### src/rtl/fsm_counter_driver.sv
// Initiator-side controller for the start/stop counter interface.
// Issues a one-cycle start, watches the 3-bit count, fires a one-cycle stop
// so that the counter takes it while showing the latched target, then checks
// twice that the counter froze one step past the target. The outcome is
// reported as a sticky done or a sticky err with an err_code.
//
// Handshake: req/target are sampled on any rising clk edge while busy is low
// (IDLE or FIN). busy rises with start and falls on the same edge that done
// or err rises. A req seen while busy is dropped, not queued.
//
// Timing for a counter that starts from idle (req high in cycle t):
//   start at t+1, stop at t+3+target, done at t+6+target, cycles = target+2.
// The stop pulse cycle is spent in CHECK1 with stop high. CHECK1 only
// compares the count in the following cycle, once the counter has taken stop.
module fsm_counter_driver #(
  parameter int TIMEOUT = 20,
  parameter int STOP_LO = 5,
  parameter int STOP_HI = 6
) (
  input  logic       clk,
  input  logic       rst,
  input  logic       req,
  input  logic [2:0] target,
  input  logic [2:0] counter,
  output logic       start,
  output logic       stop,
  output logic       busy,
  output logic       done,
  output logic       err,
  output logic [1:0] err_code,
  output logic [7:0] cycles,
  output logic [2:0] state_dbg
);

  typedef enum logic [2:0] {
    S_IDLE   = 3'd0,
    S_WAIT   = 3'd1,
    S_CHECK1 = 3'd2,
    S_CHECK2 = 3'd3,
    S_FIN    = 3'd4
  } state_t;

  localparam logic [2:0] LO   = 3'(STOP_LO);
  localparam logic [2:0] HI   = 3'(STOP_HI);
  localparam logic [7:0] TMAX = 8'(TIMEOUT - 1);

  state_t     state_q, state_d;
  logic       start_q, start_d;
  logic       stop_q, stop_d;
  logic       busy_q, busy_d;
  logic       done_q, done_d;
  logic       err_q, err_d;
  logic [1:0] err_code_q, err_code_d;
  logic [7:0] cycles_q, cycles_d;
  logic [7:0] timer_q, timer_d;
  logic [2:0] target_q, target_d;

  logic       target_ok;
  logic       stop_hit;
  logic       timer_exp;
  logic       frozen_ok;

  // Decodes shared by the next-state and output processes.
  always_comb begin
    target_ok = (target >= LO) && (target <= HI);
    stop_hit  = (counter == (target_q - 3'd1));
    timer_exp = (timer_q == TMAX);
    frozen_ok = (counter == (target_q + 3'd1));
  end

  // State and output registers; synchronous active-low reset.
  always_ff @(posedge clk) begin
    if (!rst) begin
      state_q    <= S_IDLE;
      start_q    <= 1'b0;
      stop_q     <= 1'b0;
      busy_q     <= 1'b0;
      done_q     <= 1'b0;
      err_q      <= 1'b0;
      err_code_q <= 2'd0;
      cycles_q   <= 8'd0;
      timer_q    <= 8'd0;
      target_q   <= 3'd0;
    end else begin
      state_q    <= state_d;
      start_q    <= start_d;
      stop_q     <= stop_d;
      busy_q     <= busy_d;
      done_q     <= done_d;
      err_q      <= err_d;
      err_code_q <= err_code_d;
      cycles_q   <= cycles_d;
      timer_q    <= timer_d;
      target_q   <= target_d;
    end
  end

  // Next-state logic.
  always_comb begin
    state_d = state_q;
    case (state_q)
      S_IDLE, S_FIN: begin
        if (req) state_d = target_ok ? S_WAIT : S_FIN;
      end
      S_WAIT: begin
        if (stop_hit)       state_d = S_CHECK1;
        else if (timer_exp) state_d = S_FIN;
      end
      S_CHECK1: begin
        if (!stop_q) state_d = frozen_ok ? S_CHECK2 : S_FIN;
      end
      S_CHECK2: state_d = S_FIN;
      default:  state_d = S_IDLE;
    endcase
  end

  // Output and datapath next values; stop wins over timeout in WAIT.
  always_comb begin
    start_d    = 1'b0;
    stop_d     = 1'b0;
    busy_d     = busy_q;
    done_d     = done_q;
    err_d      = err_q;
    err_code_d = err_code_q;
    cycles_d   = cycles_q;
    timer_d    = timer_q;
    target_d   = target_q;
    case (state_q)
      S_IDLE, S_FIN: begin
        if (req) begin
          done_d   = 1'b0;
          cycles_d = 8'd0;
          if (target_ok) begin
            target_d   = target;
            err_d      = 1'b0;
            err_code_d = 2'd0;
            timer_d    = 8'd0;
            start_d    = 1'b1;
            busy_d     = 1'b1;
          end else begin
            err_d      = 1'b1;
            err_code_d = 2'd1;
            busy_d     = 1'b0;
          end
        end
      end
      S_WAIT: begin
        timer_d  = timer_q + 8'd1;
        cycles_d = (cycles_q == 8'hFF) ? 8'hFF : cycles_q + 8'd1;
        if (stop_hit) begin
          stop_d = 1'b1;
        end else if (timer_exp) begin
          err_d      = 1'b1;
          err_code_d = 2'd2;
          busy_d     = 1'b0;
        end
      end
      S_CHECK1: begin
        if (!stop_q && !frozen_ok) begin
          err_d      = 1'b1;
          err_code_d = 2'd3;
          busy_d     = 1'b0;
        end
      end
      S_CHECK2: begin
        busy_d = 1'b0;
        if (frozen_ok) begin
          done_d = 1'b1;
        end else begin
          err_d      = 1'b1;
          err_code_d = 2'd3;
        end
      end
      default: begin
        busy_d = 1'b0;
      end
    endcase
  end

  assign start     = start_q;
  assign stop      = stop_q;
  assign busy      = busy_q;
  assign done      = done_q;
  assign err       = err_q;
  assign err_code  = err_code_q;
  assign cycles    = cycles_q;
  assign state_dbg = state_q;

endmodule

### config.mk
export PLATFORM = asap7
export DESIGN_NAME = fsm_counter_driver
export DESIGN_NICKNAME = d
export VERILOG_FILES = /design/src/rtl/fsm_counter_driver.sv
export SDC_FILE = /design/constraint.sdc
export NUM_CORES = 1
export LEC_CHECK = 0
export BUFFER_PORTS_ARGS = -buffer_cell BUFx4_ASAP7_75t_R
export CAP_MARGIN = 20
export CORE_MARGIN = 2
export CORE_UTILIZATION = 60
export CORNER = BC
export DETAILED_ROUTE_END_ITERATION = 8
export PLACE_DENSITY = 0.85
export RECOVER_POWER = 100
export SETUP_SLACK_MARGIN = 2.0
export SYNTH_ARGS = -nofsm -noshare
export SYNTH_HDL_FRONTEND = slang
export SYNTH_SLANG_ARGS = --single-unit
### constraint.sdc
# times in ps, capacitances in fF
create_clock -name clk -period 405 [get_ports clk]
set_input_delay 81 -clock clk [delete_from_list [all_inputs] [get_ports clk]]
set_output_delay 81 -clock clk [all_outputs]
set_load 10 [all_outputs]
==> reports/qor.yml, run 1 <==
final_hold_viol_count: 0
rr_worst_depth: 4
coreArea_sq_um: 36.9
startpoint_type: "flop"
setup_violations: 0
clkPwrFrac_pct: 27.4
p_sw_share_pct: 34.1
cts_root_buf: "BUFx2"
syn_area_per_cell_sq_um: 0.119
clock_skew_ps: 3.69
grt.overflow.total: 0
dieArea_sq_um: 106
cellPowerDensity_nw_per_um2: 12000
power_leakage_nw: 18.0
synth_seq_cells: 29
timing.final.ws_setup_ps: 169
crit_type: "flop to output pin"
yosys.area_share.adder_pct: 0
route.m4.wl_um: 51
relSlewSlack_pct: 65.7
path_clk_slew_ps: 21
drtIter0Drc: 42
drv_slew: 0
syn_nets: 208
critPathRequiredTime_ps: 324
wl_m2_um: 164
fin_crit_sh_pct: 58.3
layout-drive-gt1-share_pct: 39.4
worstHoldEndpoint: "timer_q[6]"
cts_resized: 0
cts_tree: "done"
numCtsBuffers: 5
ios: 27
syn_to_final_growth_pct: 15.3
max-cap-violations: 0
rrSetupSlack_ps: 186
tns_ps: 0
hold_path_class: "flop to flop"
hold_buffers: 0
timing.rr.start: "state_dbg[0]"
synth_compound_area_share_pct: 24.6
ant_nets: 0
cts_num_sinks: 29
final_util_pct: 74.3
max_freq_mhz: 4240
dpl.hpwl_um: 346
p_comb_share_pct: 33.0
rsz0062_at_grt: "false"
gp_congestion: 0.530
dr_wl_m3_um: 221
critical-path-max-stage-delay_ps: 58
switching_power_w: 0.000112
grt_pass1_vias: 1610
die_width_um: 10.3
reg2reg_to: "state_dbg[1]"
track_usage_pct: 5.31
nets: 234
rows: 22
fin_crit_ps: 236
yosysWarnings: 1
synth_xor_xnor_area_share_pct: 2.76
tightest_slew_ps: 110
clock_latency_ps: 37
grt_max_degree: 30
min_path_cells: 2
drt-total-wl_um: 450
vias: 1790
netlist_area_sq_um: 23.8
irDropWorstVdd_mv: 3.45
yosysUniqueCellTypes: 30
synth_comb_area_leader: "simple AND/OR/NAND/NOR gates"
portBuffers: 26
end_kind: "output pin"
status: "completed"
cp.arrival_ps: 155
drc: 0
yosys.area_share.simple_pct: 28.2
drt_pre_antenna_iters: 2
path_cells: "INVx1, BUFx2"
wl_per_cell_um: 1.67
critPathMaxFanout: 9
seq_area_frac_synth_pct: 35.6
hold_start: "timer_q[6]"
start_util_pct: 64.4
htree_levels: 2
antennaDiodeCount: 0
vias_per_cell: 6.63
p_int_w: 0.000218
die_h_um: 10.3
cts_setup_buffers: 0
syn_inst: 199
grt_pass1_wl_um: 743
cp_slowest_cell: "DFFHQNx1"
pre_cts_slack_ps: 154
cts_buffer_depth: 2
p_seq_share_pct: 39.6
-- synthesized netlist by cell type (all sizes together) --
| cell | n | area, sq um |
|---|---|---|
| OA21 | 13 | 1.33 |
| OAI22 | 1 | 0.146 |
| OR4 | 1 | 0.102 |
| AND4 | 3 | 0.306 |
| AND3 | 17 | 1.49 |
| NAND2 | 10 | 0.875 |
| BUF | 7 | 0.656 |
| DFFHQN | 29 | 8.46 |
| AO22 | 4 | 0.525 |
| XOR2 | 3 | 0.481 |
| NOR2 | 8 | 0.700 |
| OAI21 | 3 | 0.350 |
| OR3 | 9 | 0.802 |
| INV | 30 | 1.44 |
| OR5 | 1 | 0.117 |
| AO21 | 18 | 1.57 |
| OR2 | 6 | 0.525 |
| AND5 | 1 | 0.117 |
| XNOR2 | 1 | 0.175 |
| OA211 | 8 | 0.933 |
| AOI21 | 3 | 0.350 |
| AND2 | 19 | 1.66 |
| OA222 | 1 | 0.175 |
| AO221 | 3 | 0.467 |
-- cell type report --
cell class	count	area, sq um
clock buffer	8	0.904
fill	198	9.49
inverter	30	1.43
multi-input combinational	133	13.2
sequential	29	8.46
tap	44	1.28
timing repair buffer	26	2.13
-- cells by family after synthesis --
| logic type | after synthesis |
|---|---|
| AND/OR/NAND/NOR | 75 |
| AO/OA/AOI/OAI | 54 |
| buffers and inverters | 37 |
| flip-flops | 29 |
| XOR/XNOR | 4 |
-- power by group through the flow --
stage	registers [W]	clock network (W)	logic (W)
floorplan	0.000131	0	0.0000990
global placement	0.000135	0	0.000111
detailed placement	0.000135	0	0.000112
CTS	0.000131	0.0000910	0.000113
global route	0.000131	0.0000945	0.000113
finish	0.000131	0.0000906	0.000109
-- routing by layer --
metal / track usage, % / up-vias / part of all wire [%]
M6: 0 / 0 / 0
M7: 0 / - / 0
M4: 3.08 / 24 / 11
M2: 10.9 / 938 / 36
M5: 1.91 / 0 / 3.1
M1: - / 725 / -
M3: 10.1 / 103 / 49
-- through the flow --
stage                     total power (W)  instance area (sq um)  hold WS [ps]  cells
after floorplan                  0.000230                   23.8          45.2    199
after global placement           0.000246                   27.0          46.2    262
after detailed placement         0.000247                   27.0          47.4    262
after CTS                        0.000335                   27.9          47.9    270
after global routing             0.000338                   27.4          50.6    270
final                            0.000330                   27.4          48.7    270
-- cells in the final DEF, fill, tap and decap left out, types with 3 or more instances in the layout --
master,n
DFFHQNx1,29
NOR2x1,8
OA21x2,13
OR3x1,8
NAND2x1,10
AND2x2,19
INVx1,28
AO21x1,18
OR2x2,6
OAI21x1,3
AO22x1,4
AOI21x1,3
XOR2x2,3
AND4x1,3
BUFx2,24
OA211x2,8
BUFx4,8
AND3x1,17
-- worst max-delay path by stage --
stage	startpoint	to	slack, ps	cells past startpoint
CTS	state_dbg[0]	state_dbg[0]	177	2
global placement	counter[2]	err_code[0]	155	7
global route	state_dbg[0]	state_dbg[0]	161	2
finish	state_dbg[0]	state_dbg[0]	169	2
floorplan	counter[2]	err_code[0]	177	6
detailed placement	counter[2]	err_code[0]	154	7
-- worst max-delay path: cells and delay by family, from the launching register on --
family | cells | cell delay, ps
buf+inv | 2 | 58
flops | 1 | 58
-- sequential cells by signal (all words and copies together) (netlist names) --
signal / flops
cycles: 8
state_dbg: 3
err: 1
start: 1
target_q: 3
err_code: 2
stop: 1
busy: 1
done: 1
timer_q: 8
(Power assumes the default switching activity.)
==> run 2: changes to the inputs <==
--- a/config.mk
+++ b/config.mk
@@ -5,13 +5,14 @@
 export SDC_FILE = /design/constraint.sdc
 export NUM_CORES = 1
 export LEC_CHECK = 0
+export ABC_AREA = 1
 export BUFFER_PORTS_ARGS = -buffer_cell BUFx4_ASAP7_75t_R
 export CAP_MARGIN = 20
 export CORE_MARGIN = 2
-export CORE_UTILIZATION = 60
+export CORE_UTILIZATION = 58
 export CORNER = BC
 export DETAILED_ROUTE_END_ITERATION = 8
-export PLACE_DENSITY = 0.85
+export PLACE_DENSITY = 0.82
 export RECOVER_POWER = 100
 export SETUP_SLACK_MARGIN = 2.0
 export SYNTH_ARGS = -nofsm -noshare
==> constraint.sdc (replaced) <==
# times in ps, capacitances in fF
create_clock -name clk -period 238 [get_ports clk]
set_input_delay 47.6 -clock clk [delete_from_list [all_inputs] [get_ports clk]]
set_output_delay 47.6 -clock clk [all_outputs]
set_load 10 [all_outputs]
==> reports/qor.yml, run 2 <==
dr_wl_m3_um: 209
wl_per_cell_um: 1.49
timing.rr.start: "state_dbg[1]"
htree_levels: 2
ios: 27
ant_nets: 0
clock_skew_ps: 2.99
path_clk_slew_ps: 20
min_path_cells: 3
dieArea_sq_um: 116
p_sw_share_pct: 39.3
hold_buffers: 0
p_comb_share_pct: 39.6
synth.area.top_cells: "DFFHQNx1, AOI21x1, OAI21x1, NAND2x1, INVx1"
cp.arrival_ps: 243
synth_top_cells_by_count: "INVx1, DFFHQNx1, NAND2x1"
drc: 0
start_util_pct: 61.6
cp_slowest_cell: "DFFHQNx1"
cellPowerDensity_nw_per_um2: 17800
gp_congestion: 0.522
synth_top_cell_area_share_pct: 31.7
relSlewSlack_pct: 76.7
yosys.area.top_type: "DFFHQNx1"
reg2reg_to: "timer_q[5]"
coreArea_sq_um: 43.4
syn_area_per_cell_sq_um: 0.126
crit_type: "flop to flop"
yosysUniqueCellTypes: 35
rr_worst_depth: 6
worstHoldEndpoint: "err"
end_kind: "flop"
place_area_sq_um: 30.2
drt_pre_antenna_iters: 2
placed_cells: 283
layout-drive-gt1-share_pct: 33.7
syn_inst: 212
tns_ps: 0
yosysMostFrequentCell: "INVx1"
grt_pass1_vias: 1623
async_reset_ff_share_pct: 0
vias_per_cell: 5.93
cts_tree: "done"
ys.flop_type: "DFFHQNx1"
yosysWarnings: 1
dpl.hpwl_um: 351
netlist_area_sq_um: 26.7
seq_area_frac_synth_pct: 31.7
status: "completed"
rows: 24
fin_cells: 291
irDropWorstVdd_mv: 3.25
grt_max_degree: 16
cp_common_cell: "NOR2x1"
max-cap-violations: 0
cts_setup_buffers: 0
power_leakage_nw: 18.5
critical-path-max-stage-delay_ps: 53
tightest_slew_ps: 74.4
max_freq_mhz: 4680
nets: 251
switching_power_w: 0.000208
startpoint_type: "flop"
drtIter0Drc: 29
drt-total-wl_um: 434
hold_path_class: "primary input to flop"
setup_violations: 0
final_common_cell: "INVx1"
track_usage_pct: 4.81
total_power_w: 0.000529
drv_slew: 0
wl_m2_um: 176
fin_crit_ps: 214
syn_nets: 221
p_seq_share_pct: 40.6
cts_resized: 0
stdcell_area_sq_um: 29.7
rrSetupSlack_ps: 24
numCtsBuffers: 5
cts_root_buf: "BUFx2"
portBuffers: 26
grt_pass1_wl_um: 723
vias: 1726
die_h_um: 10.8
highest_layer: "M5"
path_cells: "AND3x4, NOR2x1, NOR2x1, INVx1, AO21x1, AND3x1"
p_int_w: 0.000321
final_hold_viol_count: 0
clock_latency_ps: 36
critPathRequiredTime_ps: 267
syn_to_final_growth_pct: 11.2
cts_buffer_depth: 2
route.m4.wl_um: 30
die_width_um: 10.8
fin_crit_sh_pct: 89.8
grt.overflow.total: 0
cts_num_sinks: 29
critPathMaxFanout: 15
hold_start: "req"
layout_common_cells: "INVx1, DFFHQNx1, BUFx2"
antennaDiodeCount: 0
clkPwrFrac_pct: 19.8
synth_seq_cells: 29
rsz0062_at_grt: "false"
## run 2: cell count changes in the layout (fill, tap and decap cells not counted), sizes merged, moves of 6 or more
cell	change
NAND2	+13
AOI21	+11
INV	+11
OAI21	+11
NOR2	+9
OR3	-9
AND2	-8
AO21	-7
OR2	-6
XOR2	+6
## run 2: worst max-delay path by stage
stage                         to  slack (ps)         start
floorplan                   busy          35  state_dbg[0]
global placement    state_dbg[2]          29    counter[2]
detailed placement  state_dbg[2]          29    counter[2]
CTS                         busy          37  state_dbg[0]
global route          timer_q[5]          16  state_dbg[1]
finish                timer_q[5]          24  state_dbg[1]
## run 2: per-stage QoR
step	utilization [%]	hold slack (ps)	setup slack [ps]
final	68.5	35.5	24.3
after global routing	68.5	33.6	16.3
after CTS	71.0	34.7	37.1
after detailed placement	69.6	36.7	28.6
after global placement	69.6	36.2	28.8
after floorplan	-	35.1	35.1
## run 2: metal layers
layer | global-route usage (%) | vias up
M5 | 1.42 | 0
M4 | 2.16 | 23
M1 | - | 731
M3 | 9.35 | 68
M7 | 0 | -
M2 | 10.4 | 904
M6 | 0 | 0
## run 2: layout make-up
cell class / count / area (sq um)
multi-input combinational: 136 / 14.8
fill: 247 / 13.7
timing repair buffer: 29 / 2.41
inverter: 41 / 2.04
tap: 48 / 1.40
sequential: 29 / 8.46
clock buffer: 8 / 0.583
## run 2: critical path, delay by kind of cell (launching register included)
kind	cells	cell delay (ps)
simple gates	4	115
flops	1	53
buf+inv	1	21
compound gates	1	15
## run 2: power by group through the flow
stage | logic, W | clock network, W | registers, W
2_1_floorplan | 0.000200 | 0 | 0.000221
3_3_place_gp | 0.000225 | 0 | 0.000222
3_5_place_dp | 0.000225 | 0 | 0.000222
4_1_cts | 0.000226 | 0.000105 | 0.000215
5_1_grt | 0.000218 | 0.000111 | 0.000216
6_report | 0.000210 | 0.000105 | 0.000215
## run 2: cells by family after synthesis
group	share of synthesized area (%)
simple gates	28.8
compound gates	22.7
buf+inv	10.9
xor+xnor	6.06
flops	31.7
==> run 3: changes to the inputs <==
--- a/config.mk
+++ b/config.mk
@@ -5,11 +5,11 @@
 export SDC_FILE = /design/constraint.sdc
 export NUM_CORES = 1
 export LEC_CHECK = 0
-export ABC_AREA = 1
+export ABC_AREA = 0
 export BUFFER_PORTS_ARGS = -buffer_cell BUFx4_ASAP7_75t_R
 export CAP_MARGIN = 20
 export CORE_MARGIN = 2
-export CORE_UTILIZATION = 58
+export CORE_UTILIZATION = 57
 export CORNER = BC
 export DETAILED_ROUTE_END_ITERATION = 8
 export PLACE_DENSITY = 0.82
==> reports/qor.yml, run 3 (synthesis gave the netlist of run 1 again) <==
drv_slew: 0
crit_type: "flop to flop"
nFillCells: 216
p_int_w: 0.000326
clock_skew_ps: 3.33
grt.overflow.total: 0
p_seq_share_pct: 43.1
syn_to_final_growth_pct: 14.8
critPathRequiredTime_ps: 266
irDropWorstVdd_mv: 4.64
cts_setup_buffers: 0
rows: 23
setup_violations: 0
gp_congestion: 0.508
start_util_pct: 60.0
nets: 236
startpoint_type: "flop"
final_common_cell: "DFFHQNx1"
cts_resized: 0
power_leakage_nw: 17.8
vias: 1759
fin_crit_ps: 209
critPathMaxFanout: 20
clkPwrFrac_pct: 20.0
antennaDiodeCount: 0
layout-drive-gt1-share_pct: 39.2
clock_latency_ps: 36
portBuffers: 26
grt_max_degree: 30
cts_buffer_depth: 2
p_comb_share_pct: 36.9
max_freq_mhz: 4790
drc: 0
cts_num_sinks: 29
hold_buffers: 0
tns_ps: 0
dpl.hpwl_um: 361
die_h_um: 10.5
fin_cells: 273
hold_path_class: "primary input to flop"
cellPowerDensity_nw_per_um2: 18800
grt_pass1_wl_um: 756
htree_levels: 2
relSlewSlack_pct: 82.6
end_kind: "flop"
drt-total-wl_um: 457
placed_cells: 266
status: "completed"
cts_tree: "done"
coreArea_sq_um: 39.6
cp.arrival_ps: 237
max-cap-violations: 0
track_usage_pct: 5.15
wl_per_cell_um: 1.67
cts_root_buf: "BUFx2"
final_hold_viol_count: 0
drt_pre_antenna_iters: 4
rsz0062_at_grt: "false"
p_sw_share_pct: 36.4
dieArea_sq_um: 109
grt_pass1_vias: 1732
die_width_um: 10.5
layout_common_cells: "DFFHQNx1, INVx1, BUFx2"
vias_per_cell: 6.44
drtIter0Drc: 33
numCtsBuffers: 5
ant_nets: 0
path_clk_slew_ps: 20
ios: 27
fin_crit_sh_pct: 87.8
tightest_slew_ps: 55.6
switching_power_w: 0.000186
## run 3: final cells by class
class / instances / area [sq um] / share of cell area (%)
multi-input combinational: 133 / 13.2 / 48.3
sequential: 29 / 8.46 / 31.0
tap: 46 / 1.34 / 4.92
clock buffer: 7 / 0.554 / 2.03
inverter: 30 / 1.43 / 5.24
timing repair buffer: 28 / 2.30 / 8.45
## run 3: metrics by stage
step                      setup slack, ps  total power (W)  instance area (sq um)  hold WS, ps  util [%]
after floorplan                      34.7         0.000391                   23.8         45.2         -
after global placement               22.2         0.000421                   27.3         46.6      68.9
after detailed placement             20.2         0.000424                   27.3         47.4      68.9
after CTS                            38.6         0.000521                   27.8         38.8      70.3
after global routing                 26.4         0.000526                   27.3         40.0      68.9
final                                29.1         0.000512                   27.3         39.1      68.9
## run 3: layer usage
metal  share of wire [%]  GRT usage, %  wire, um  vias to the layer above
M4                   6.1          1.75        28                       25
M1                     -             -         -                      728
M3                    52          10.9       239                       87
M6                     0             0         0                        0
M2                    39          10.8       178                      919
M5                   2.6          1.42        12                        0
M7                     0             0         0                        -
## run 3: critical path, cell delays in order, from the launching register on
cell and delay, ps:
DFFHQNx1 58, INVx1 27, AND3x1 25, BUFx2 33, AND2x2 23, OA21x2 15, OA21x2 15
## run 3: final timing paths
kind | start | end | slack, ps | depth (start not counted)
setup / recovery | state_dbg[0] | timer_q[3] | 29 | 6
hold / removal | req | done | 39 | 3
setup reg to reg | state_dbg[0] | timer_q[3] | 29 | 6
hold reg to reg | timer_q[6] | timer_q[6] | 48 | 2
## run 3: power groups by stage
stage / combinational [W] / sequential [W] / clock, W
6_report: 0.000189 / 0.000221 / 0.000102
2_1_floorplan: 0.000168 / 0.000222 / 0
4_1_cts: 0.000196 / 0.000221 / 0.000104
5_1_grt: 0.000196 / 0.000221 / 0.000109
3_3_place_gp: 0.000193 / 0.000228 / 0
3_5_place_dp: 0.000196 / 0.000228 / 0
